<file path="src/rtl/sphn_pong_pkg.sv">
// Shared definitions for the pong paddle controller: default screen geometry
// and the paddle direction encoding.
package sphn_pong_pkg;

  localparam int V_ACTIVE_DEFAULT = 480;
  localparam int PADDLE_H_DEFAULT = 64;

  typedef enum logic [1:0] {
    IDLE = 2'd0,
    UP   = 2'd1,
    DOWN = 2'd2
  } dir_t;

  // A single pressed button picks a direction; both or neither means stand still.
  function automatic dir_t pick_dir(input logic up, input logic down);
    dir_t d;
    d = IDLE;
    if (up && !down) begin
      d = UP;
    end else if (down && !up) begin
      d = DOWN;
    end
    return d;
  endfunction

endpackage

</file>
<file path="src/rtl/sphn_debounce.sv">
// Button conditioner: two-flop synchronizer followed by a counting debouncer.
// The debounced level only follows the synchronized level after it has
// disagreed for 2^DB_BITS consecutive cycles.
module sphn_debounce #(
  parameter int DB_BITS = 16
) (
  input  logic clk,
  input  logic rst,
  input  logic raw,
  output logic level
);

  logic               sync_a;
  logic               sync_b;
  logic [DB_BITS-1:0] count;

  // Bring the asynchronous button into the pixel clock domain.
  always_ff @(posedge clk) begin
    if (rst) begin
      sync_a <= 1'b0;
      sync_b <= 1'b0;
    end else begin
      sync_a <= raw;
      sync_b <= sync_a;
    end
  end

  // Count disagreement cycles; any agreement restarts the count.
  always_ff @(posedge clk) begin
    if (rst) begin
      count <= '0;
      level <= 1'b0;
    end else if (sync_b != level) begin
      if (count == {DB_BITS{1'b1}}) begin
        level <= sync_b;
        count <= '0;
      end else begin
        count <= DB_BITS'(count + 1'b1);
      end
    end else begin
      count <= '0;
    end
  end

endmodule

</file>
<file path="src/rtl/sphn_paddle_ctrl.sv">
// Pong paddle controller: debounced up/down buttons drive a direction FSM,
// and the paddle position moves once per frame tick, clamped to the screen.
// Optional feature macro SPHN_PADDLE_ACCEL_EN: the per-frame step ramps from
// 1 up to SPEED while a direction is held.
module sphn_paddle_ctrl
  import sphn_pong_pkg::*;
#(
  parameter int V_ACTIVE = V_ACTIVE_DEFAULT,
  parameter int PADDLE_H = PADDLE_H_DEFAULT,
  parameter int SPEED    = 4,
  parameter int DB_BITS  = 16
) (
  input  logic       pix_clk,
  input  logic       pix_rst,
  input  logic       i_move_up,
  input  logic       i_move_down,
  input  logic       i_frame_tick,
  output logic [9:0] o_paddle_y,
  output logic       o_moving,
  output logic       o_at_limit
);

  localparam int               Y_MAX   = V_ACTIVE - PADDLE_H;
  localparam logic signed [10:0] Y_MAX_S = 11'(Y_MAX);
  localparam logic [9:0]       Y_RESET = 10'(Y_MAX / 2);

  logic               up_db;
  logic               down_db;
  dir_t               dir;
  dir_t               next_dir;
  logic [3:0]         step;
  logic signed [10:0] y_cur;
  logic signed [10:0] y_up;
  logic signed [10:0] y_down;
  logic signed [10:0] y_new;

  sphn_debounce #(.DB_BITS(DB_BITS)) u_db_up (
    .clk   (pix_clk),
    .rst   (pix_rst),
    .raw   (i_move_up),
    .level (up_db)
  );

  sphn_debounce #(.DB_BITS(DB_BITS)) u_db_down (
    .clk   (pix_clk),
    .rst   (pix_rst),
    .raw   (i_move_down),
    .level (down_db)
  );

  assign next_dir = pick_dir(up_db, down_db);

`ifdef SPHN_PADDLE_ACCEL_EN
  logic [3:0] step_q;

  // Ramp the step while one direction is held across ticks; restart on any change.
  always_ff @(posedge pix_clk) begin
    if (pix_rst) begin
      step_q <= 4'd1;
    end else if (next_dir == IDLE || next_dir != dir) begin
      step_q <= 4'd1;
    end else if (i_frame_tick && dir != IDLE && step_q < 4'(SPEED)) begin
      step_q <= step_q + 4'd1;
    end
  end

  assign step = step_q;
`else
  assign step = 4'(SPEED);
`endif

  // Candidate next position, widened and signed so clamping never sees a wrap.
  always_comb begin
    y_cur  = signed'({1'b0, o_paddle_y});
    y_up   = y_cur - signed'({7'b0, step});
    y_down = y_cur + signed'({7'b0, step});
    y_new  = y_cur;
    case (dir)
      UP:      y_new = y_up[10] ? 11'sd0 : y_up;
      DOWN:    y_new = (y_down > Y_MAX_S) ? Y_MAX_S : y_down;
      default: y_new = y_cur;
    endcase
  end

  // Direction FSM, re-evaluated every cycle, with o_moving tracking the state.
  always_ff @(posedge pix_clk) begin
    if (pix_rst) begin
      dir      <= IDLE;
      o_moving <= 1'b0;
    end else begin
      dir      <= next_dir;
      o_moving <= (next_dir != IDLE);
    end
  end

  // Position and limit flag only move on a frame tick; reset discards the tick.
  always_ff @(posedge pix_clk) begin
    if (pix_rst) begin
      o_paddle_y <= Y_RESET;
      o_at_limit <= 1'b0;
    end else if (i_frame_tick) begin
      o_paddle_y <= y_new[9:0];
      o_at_limit <= (y_new == 11'sd0) || (y_new == Y_MAX_S);
    end
  end

endmodule

</file>
<file path="config.mk">
export PLATFORM = asap7
export DESIGN_NAME = sphn_paddle_ctrl
export DESIGN_NICKNAME = d
export VERILOG_FILES = /design/src/rtl/sphn_pong_pkg.sv /design/src/rtl/sphn_debounce.sv /design/src/rtl/sphn_paddle_ctrl.sv
export SDC_FILE = /design/constraint.sdc
export NUM_CORES = 1
export LEC_CHECK = 0
export ABC_AREA = 1
export BUFFER_PORTS_ARGS = -buffer_cell BUFx2_ASAP7_75t_R
export CAP_MARGIN = 20
export CORE_MARGIN = 1.5
export CORE_UTILIZATION = 40
export CORNER = WC
export DETAILED_ROUTE_END_ITERATION = 7
export HOLD_SLACK_MARGIN = 15.0
export MAX_ROUTING_LAYER = M5
export SLEW_MARGIN = 10
export SYNTH_ARGS = -nofsm -noshare
export SYNTH_HDL_FRONTEND = slang
export SYNTH_SLANG_ARGS = --single-unit
export TNS_END_PERCENT = 20
</file>
<file path="constraint.sdc">
# times in ps, capacitances in fF
create_clock -name pix_clk -period 1600 [get_ports pix_clk]
set_clock_uncertainty 10 [all_clocks]
set_input_delay 320 -clock pix_clk [delete_from_list [all_inputs] [get_ports pix_clk]]
set_output_delay 320 -clock pix_clk [all_outputs]
set_load 5 [all_outputs]
</file>
# Word-level counts from Yosys, hierarchy flattened
# Index checks and enable logic that the tools add are counted.
dict set report classes {
  magnitude_cmp 1
  bitwise 2
  n_eq_ne 7
  n_reduce_logical 11
  add_sub_neg 4
  mux 5
}
# op n
set op_table {}
lappend op_table {{$add 16x1->16 const B} 2}
lappend op_table {{$eq 16x16->1 const B} 2}
lappend op_table {{$pmux 11 s2} 1}
lappend op_table {{$add 10x3->11 const B} 1}
lappend op_table {{$eq 11x10->1 const B} 1}
lappend op_table {{$gt 11x10->1 const B} 1}
lappend op_table {{$logic_not 11->1} 1}
lappend op_table {{$mux 11} 1}
lappend op_table {{$sub 10x3->11 const B} 1}
lappend op_table {{$mux 10} 1}
lappend op_table {{$reduce_or 3->1} 2}
lappend op_table {{$mux 2} 2}
lappend op_table {{$reduce_and 2->1} 2}
lappend op_table {{$eq 2x1->1 const B} 1}
lappend op_table {{$eq 2x2->1 const B} 1}
lappend op_table {{$logic_and 1x1->1} 2}
lappend op_table {{$logic_not 1->1} 2}
lappend op_table {{$ne 1x1->1} 2}
lappend op_table {{$not 1->1} 2}
lappend op_table {{$reduce_bool 2->1} 1}
lappend op_table {{$logic_or 1x1->1} 1}
dict set report totals {
  ff_bits 52
  elab_cells 42
}

# Depth between registers and ports, before layout
# Gate-level depths: netlist (run 1).
dict set report depth {
  ltp_word 6
  depth_mapped 13
  depth_no_buf 12
}

# Modules after synthesis
# A second synthesis (run 1) with hierarchy kept.
dict set report unflattened {
  cells_unflattened 379
  area_unflattened_um2 48.887
}
# mod cells_per_inst seq_area_each_um2 area_each_um2 n_inst
set by_module_without_submodules {}
lappend by_module_without_submodules {sphn_debounce 109 5.540 15.090 2}
lappend by_module_without_submodules {sphn_paddle_ctrl 161 4.082 18.706 1}

# Worst setup path before layout (run 1)
# No wires, ideal clock.
dict set report synth_path {
  path_type {input port to flip-flop}
  from {in pix_rst}
  to {reg u_db_up.count[15]}
  setup_slack_ps 976.9
  arrival_time_ps 583.2
  stages 7
  path_cell_list {BUFx2 > INVx1 > OA21x2 > OA21x2 > OAI21x1 > BUFx12f > AOI21x1}
}
dict set report synth_via {
  elab_chain_cells 1
}
# item line_no
set synth_rtl {}
lappend synth_rtl {{start, declared} sphn_paddle_ctrl.sv:14} ;# input logic pix_rst,
lappend synth_rtl {{$reduce_or 3->1 (no source line)} n/a}
lappend synth_rtl {{end signal, assigned} sphn_debounce.sv:38} ;# count <= DB_BITS'(count + 1'b1);
lappend synth_rtl {{end, declared} sphn_debounce.sv:15} ;# logic [DB_BITS-1:0] count;
# Every way passes these cells.
# A chain may end at the register's enable or synchronous reset.

# Worst setup path after layout (run 1)
dict set report layout_path {
  from {reg o_paddle_y[8]}
  to {out o_paddle_y[8]}
}
# item line_no
set layout_lines {}
lappend layout_lines {{start, declared} sphn_paddle_ctrl.sv:18} ;# output logic [9:0] o_paddle_y,
lappend layout_lines {{start signal, assigned} sphn_paddle_ctrl.sv:102} ;# o_paddle_y <= y_new[9:0];
# No word-level cell between the ends.

==> results of run 1 <==
-- per-layer routing --
layer,part of all wire [%],GRT usage [%],wire length [um],vias up
M6,0,-,0,0
M5,1.8,0.894,11,0
M2,47,10.6,286,1345
M3,47,8.27,288,56
M1,-,-,-,1054
M7,0,-,0,-
M4,4.1,1.37,25,13
-- worst max path at each step --
stage | start | to | slack [ps] | cells after the start
after floorplan | pix_rst | u_db_up.count[15] | 977 | 7
after global placement | pix_rst | u_db_up.count[15] | 860 | 7
after detailed placement | pix_rst | u_db_up.count[15] | 856 | 7
after CTS | o_paddle_y[8] | o_paddle_y[8] | 926 | 2
after global routing | o_paddle_y[8] | o_paddle_y[8] | 910 | 2
final | o_paddle_y[8] | o_paddle_y[8] | 933 | 2
-- kinds of logic after synthesis --
logic type                synth area share, %
xor gates and xnor gates                 6.07
buffers and inverters                    7.60
AOI/OAI and AO/OA                        15.7
DFF                                      33.8
and+or+nand+nor                          36.8
-- registers in the layout, indices dropped and copies added, names as in the netlist, 2 cells and up --
name             flops
u_db_down.count     16
dir                  2
u_db_up.count       16
o_paddle_y          10
-- cells in the mapped netlist --
cell type  count
OR2x4          1
AOI22x1        1
AND4x1         2
OAI21x1       19
NOR2x2        14
NOR3x2         9
AND3x4         3
OA21x2        12
NAND3x1        8
BUFx2          7
OA22x2         1
NAND2x2        4
AOI21x1       17
OR3x1          1
AOI211x1       1
NAND3x2        2
DFFHQNx1      52
NOR3x1         6
AND2x2        13
INVx5          1
XNOR2x2        5
OA211x2        1
BUFx12f        2
XOR2x2        12
AO21x1        12
NAND2x1       28
NOR2x1        36
INVx1         52
AND3x1         8
-- worst max-delay path, cell delays in order, from the launching register on --
cell and delay [ps]:
DFFHQNx1 146, INVx1 48, BUFx2 55
-- placed cells by master, fill, tap and decap left out --
cell type	count
INVx1	52
DFFHQNx1	52
NOR2x1	36
NAND2x1	28
BUFx2	22
OAI21x1	19
AOI21x1	17
NOR2x2	14
AND2x2	13
OA21x2	12
XOR2x2	12
AO21x1	12
NOR3x2	9
AND3x1	8
NAND3x1	8
NOR3x1	6
XNOR2x2	5
NAND2x2	4
AND3x4	3
NAND3x2	2
AND4x1	2
INVx3	2
INVx5	1
OA22x2	1
AOI22x1	1
OR3x1	1
OA211x2	1
AOI211x1	1
OR2x4	1
-- area by class of cell --
class                   count  share of cell area (%)
multi-input cells         216                    55.0
flip-flops and latches     52                    31.7
inverters                  53                    4.97
well taps                  76                    4.63
repair buffers             17                    2.59
clock buffers               5                   0.762
clock inverters             2                   0.305
-- power groups by stage --
stage / registers (mW) / clock network, mW / logic, mW
finish: 0.0312 / 0.0126 / 0.00582
global route: 0.0313 / 0.0138 / 0.00616
CTS: 0.0313 / 0.0130 / 0.00587
global placement: 0.0325 / 0 / 0.00585
detailed placement: 0.0325 / 0 / 0.00585
floorplan: 0.0322 / 0 / 0.00550
==> flow_summary.json, run 1 <==
{
  "r2r-end": "u_db_up.count[4]",
  "p_switching_uw": 13.4,
  "postCtsHoldBufs": 0,
  "rrSetupSlack_ps": 1018,
  "clock-root-buffer": "BUFx2",
  "dp_hpwl_um": 484,
  "hold_path_end": "u_db_up.sync_b",
  "synth_area_per_cell_um2": 0.136,
  "min_path_type": "flop to flop",
  "ir_drop_uv": 326,
  "fin_crit_sh_pct": 41.7,
  "fillers": 547,
  "cts_tree": "built",
  "syn_to_final_growth_pct": 6.53,
  "p_clk_share_pct": 25.3,
  "setup_violations": 0,
  "rsz0062_at_grt": "false",
  "clock-sinks": 52,
  "grt_pass1_wl_mm": 1.06,
  "final_nets": 350,
  "synth_top_cell_area_share_pct": 33.8,
  "grt_max_degree": 16,
  "place_inst": 414,
  "multi_input_area_um2": 26.3,
  "yosysSeqAreaShare_pct": 33.8,
  "cts-buffers-inserted": 5,
  "comb_power_share_pct": 11.7,
  "drive_gt1_share_pct": 29.6,
  "postLayoutCoreUtil_pct": 44.3,
  "post_dp_cell_area_um2": 47.3,
  "synth.area.top_cells": "DFFHQNx1, NOR2x1, NOR3x2, NAND2x1, INVx1",
  "p_total_uw": 49.6,
  "synth-seq-cells": 52,
  "slew_viol_final": 0,
  "n_antenna_cell": 0,
  "initial_core_util_pct": 41.6,
  "synth_top_area_cell": "DFFHQNx1",
  "worstPathRequired_ps": 1270,
  "arrival_ps": 337,
  "netlist_instances": 330,
  "clk_latency_ps": 87,
  "vias": 2468,
  "post-cts-setup-buffer-count": 0,
  "tightest_slew_ps": 209,
  "yosysWarnings": 1,
  "drc": 0,
  "maxCapViolCount": 0,
  "finalNonFillerCells": 421,
  "outcome": "completed",
  "grt_usage_pct": 5.65,
  "die_x_um": 13.6,
  "worst_hold_startpoint": "u_db_up.sync_a",
  "die_h_um": 13.6,
  "crit_path_start_kind": "flop",
  "grt_pass1_vias": 2365,
  "setup_ws_ps": 933,
  "coreArea_um2": 108,
  "ant_nets": 0,
  "path_clk_slew_ps": 75,
  "htree_levels": 2,
  "drt_iter0_drc": 44,
  "grt.overflow.total": 0,
  "cts_resized": 0,
  "hold_depth": 1,
  "pre_cts_ws_ps": 856,
  "cts_buffer_depth": 2,
  "gp_congestion": 0.545,
  "wl_per_cell_um": 1.45,
  "synth.distinct_cells": 29,
  "syn_nets": 335,
  "rows": 38,
  "p_int_uw": 35.7,
  "hold_viol": 0,
  "stdcell_area_um2": 47.8,
  "pwr_density_cell_nw_per_um2": 1040,
  "holdWs_ps": 54.4,
  "p_leak_nw": 526,
  "crit_path_end_kind": "primary output",
  "regArea_um2": 15.2,
  "power_switching_share_pct": 27.1,
  "slew_headroom_pct": 34.7,
  "first_pass_iters": 2,
  "worst-setup-path-type": "flop to primary output",
  "syn_area_um2": 44.9,
  "dieArea_um2": 185,
  "power.share.sequential_pct": 63.0,
  "io-pin-count": 17,
  "crit_fanout": 8,
  "routed_via_density": 5.86,
  "regToRegStartpoint": "u_db_up.count[0]",
  "port-buffer-count": 16,
  "setup_tns_ps": 0,
  "wirelength_um": 612,
  "max_freq_mhz": 1500,
  "r2r_cells": 12,
  "fin_crit_ps": 667
}
Note: power is estimated with default switching activity, not from simulation.
==> inputs of run 2 (changes only) <==
- clock period: 1600 -> 590 ps (I/O delays scaled with it)
==> run 2 against run 1 <==
- critical path depth rose by 7
- cell count up 0.48%
- final area grew 0.61%
- worst setup slack worse by 910 ps
- global-route usage increased by 0.065 points
- sequential power rose to 2.7 times the previous value
- register-to-register slack got worse by 990 ps
- critical path type is now flop to flop
- critical endpoint is now u_db_down.count[12]
- highest routed layer unchanged
==> flow_summary.json, run 2 (synthesis gave the netlist of run 1 again) <==
{
  "outcome": "completed",
  "cts-buffers-inserted": 5,
  "rsz0062_at_grt": "false",
  "maxCapViolCount": 0,
  "io-pin-count": 17,
  "final_nets": 352,
  "gp_congestion": 0.553,
  "cts_buffer_depth": 2,
  "clock-sinks": 52,
  "max_stage_delay_ps": 112,
  "coreArea_um2": 108,
  "die_h_um": 13.6,
  "first_pass_iters": 2,
  "grt_usage_pct": 5.72,
  "finalNonFillerCells": 423,
  "fin_crit_sh_pct": 95.4,
  "slew_headroom_pct": 34.5,
  "vias": 2388,
  "min_path_type": "input pin to flop",
  "tightest_slew_ps": 210,
  "top_regs": "u_db_down.count x16, u_db_up.count x16, o_paddle_y x10",
  "htree_levels": 2,
  "fillers": 571,
  "cp_slowest_cell": "DFFHQNx1",
  "crit_fanout": 13,
  "setup_violations": 0,
  "cts_resized": 0,
  "die_x_um": 13.6,
  "pwr_density_cell_nw_per_um2": 2830,
  "grt_pass1_vias": 2364,
  "grt_pass1_wl_mm": 1.07,
  "drt_iter0_drc": 31,
  "critPathMostFrequentCell": "AND3x4",
  "rows": 38,
  "wirelength_um": 612,
  "n_antenna_cell": 0,
  "port-buffer-count": 16,
  "crit_path_start_kind": "flop",
  "dieArea_um2": 185,
  "grt_max_degree": 16,
  "routed_via_density": 5.65,
  "ant_nets": 0,
  "syn_to_final_growth_pct": 7.18,
  "ir_drop_uv": 1360,
  "drive_gt1_share_pct": 30.0,
  "setup_tns_ps": 0,
  "layout_common_cells": "INVx1, DFFHQNx1, NOR2x1, NAND2x1, BUFx2",
  "multi_input_area_um2": 26.3,
  "worstPathRequired_ps": 662,
  "clk_latency_ps": 87,
  "dp_hpwl_um": 485,
  "fin_crit_ps": 563,
  "max_freq_mhz": 1780,
  "initial_core_util_pct": 41.6,
  "clock-root-buffer": "BUFx2",
  "p_leak_nw": 532,
  "place_inst": 416,
  "path_clk_slew_ps": 73,
  "worst-setup-path-type": "flop to flop",
  "regArea_um2": 15.2,
  "post-cts-setup-buffer-count": 0,
  "arrival_ps": 635,
  "crit_buf_inv": 0,
  "slew_viol_final": 0,
  "wl_per_cell_um": 1.45,
  "critPathTopFamily": "simple AND/OR/NAND/NOR gates",
  "crit_path_end_kind": "flop",
  "hold_viol": 0,
  "grt.overflow.total": 0,
  "drc": 0,
  "cts_tree": "built",
  "crit_path_cell_trace": "NOR2x2 -> AND3x4 -> AND3x4 -> AND3x4 -> NAND2x2 -> NOR3x2 -> NAND3x2 -> NAND2x2 -> NOR2x1",
  "postCtsHoldBufs": 0
}
[run 2: path summary, 6_finish.rpt]
| path | start | to | slack (ps) | cells after the start |
|---|---|---|---|---|
| max reg2reg | u_db_down.count[0] | u_db_down.count[12] | 27 | 9 |
| min reg2reg | u_db_up.sync_a | u_db_up.sync_b | 53 | 1 |
| max | u_db_down.count[0] | u_db_down.count[12] | 27 | 9 |
| min | i_move_down | u_db_down.sync_a | 40 | 2 |
[run 2: metrics by stage]
stage	setup slack, ps	utilization (%)	hold slack [ps]	area [um2]	power [mW]
detailed placement	33.1	44.0	62.3	47.5	0.103
global placement	36.9	44.0	62.1	47.5	0.103
finish	27.2	44.5	39.9	48.1	0.136
global route	3.69	44.5	29.3	48.1	0.141
CTS	23.4	44.5	33.0	48.1	0.138
floorplan	69.2	-	61.7	44.9	0.101
[run 2: layout make-up]
cell class	instances	share of cell area (%)
multi-input combinational	216	54.7
sequential	52	31.5
inverter	53	4.94
tap	76	4.61
timing repair buffer	19	3.03
clock buffer	6	1.00
clock inverter	1	0.212
[run 2: power by group]
group | total [mW] | leakage (nW) | switching, mW | internal (mW)
registers | 0.0844 | 135 | 0.00156 | 0.0827
clock network | 0.0366 | 8.37 | 0.0263 | 0.0103
logic | 0.0154 | 389 | 0.00902 | 0.00597
total | 0.136 | 532 | 0.0368 | 0.0990
[run 2: worst reg2reg max path, stage by stage (launching register included)]
cell and delay [ps]:
DFFHQNx1 112, NOR2x2 33, AND3x4 53, AND3x4 49, AND3x4 47, NAND2x2 24
NOR3x2 40, NAND3x2 36, NAND2x2 103, NOR2x1 52
[run 2: per-layer routing]
| metal | wire length [um] | vias to the layer above | track usage (%) |
|---|---|---|---|
| M6 | 0 | 0 | - |
| M3 | 285 | 49 | 8.42 |
| M1 | - | 1058 | - |
| M2 | 286 | 1268 | 10.6 |
| M7 | 0 | - | - |
| M4 | 27 | 13 | 1.37 |
| M5 | 12 | 0 | 0.961 |
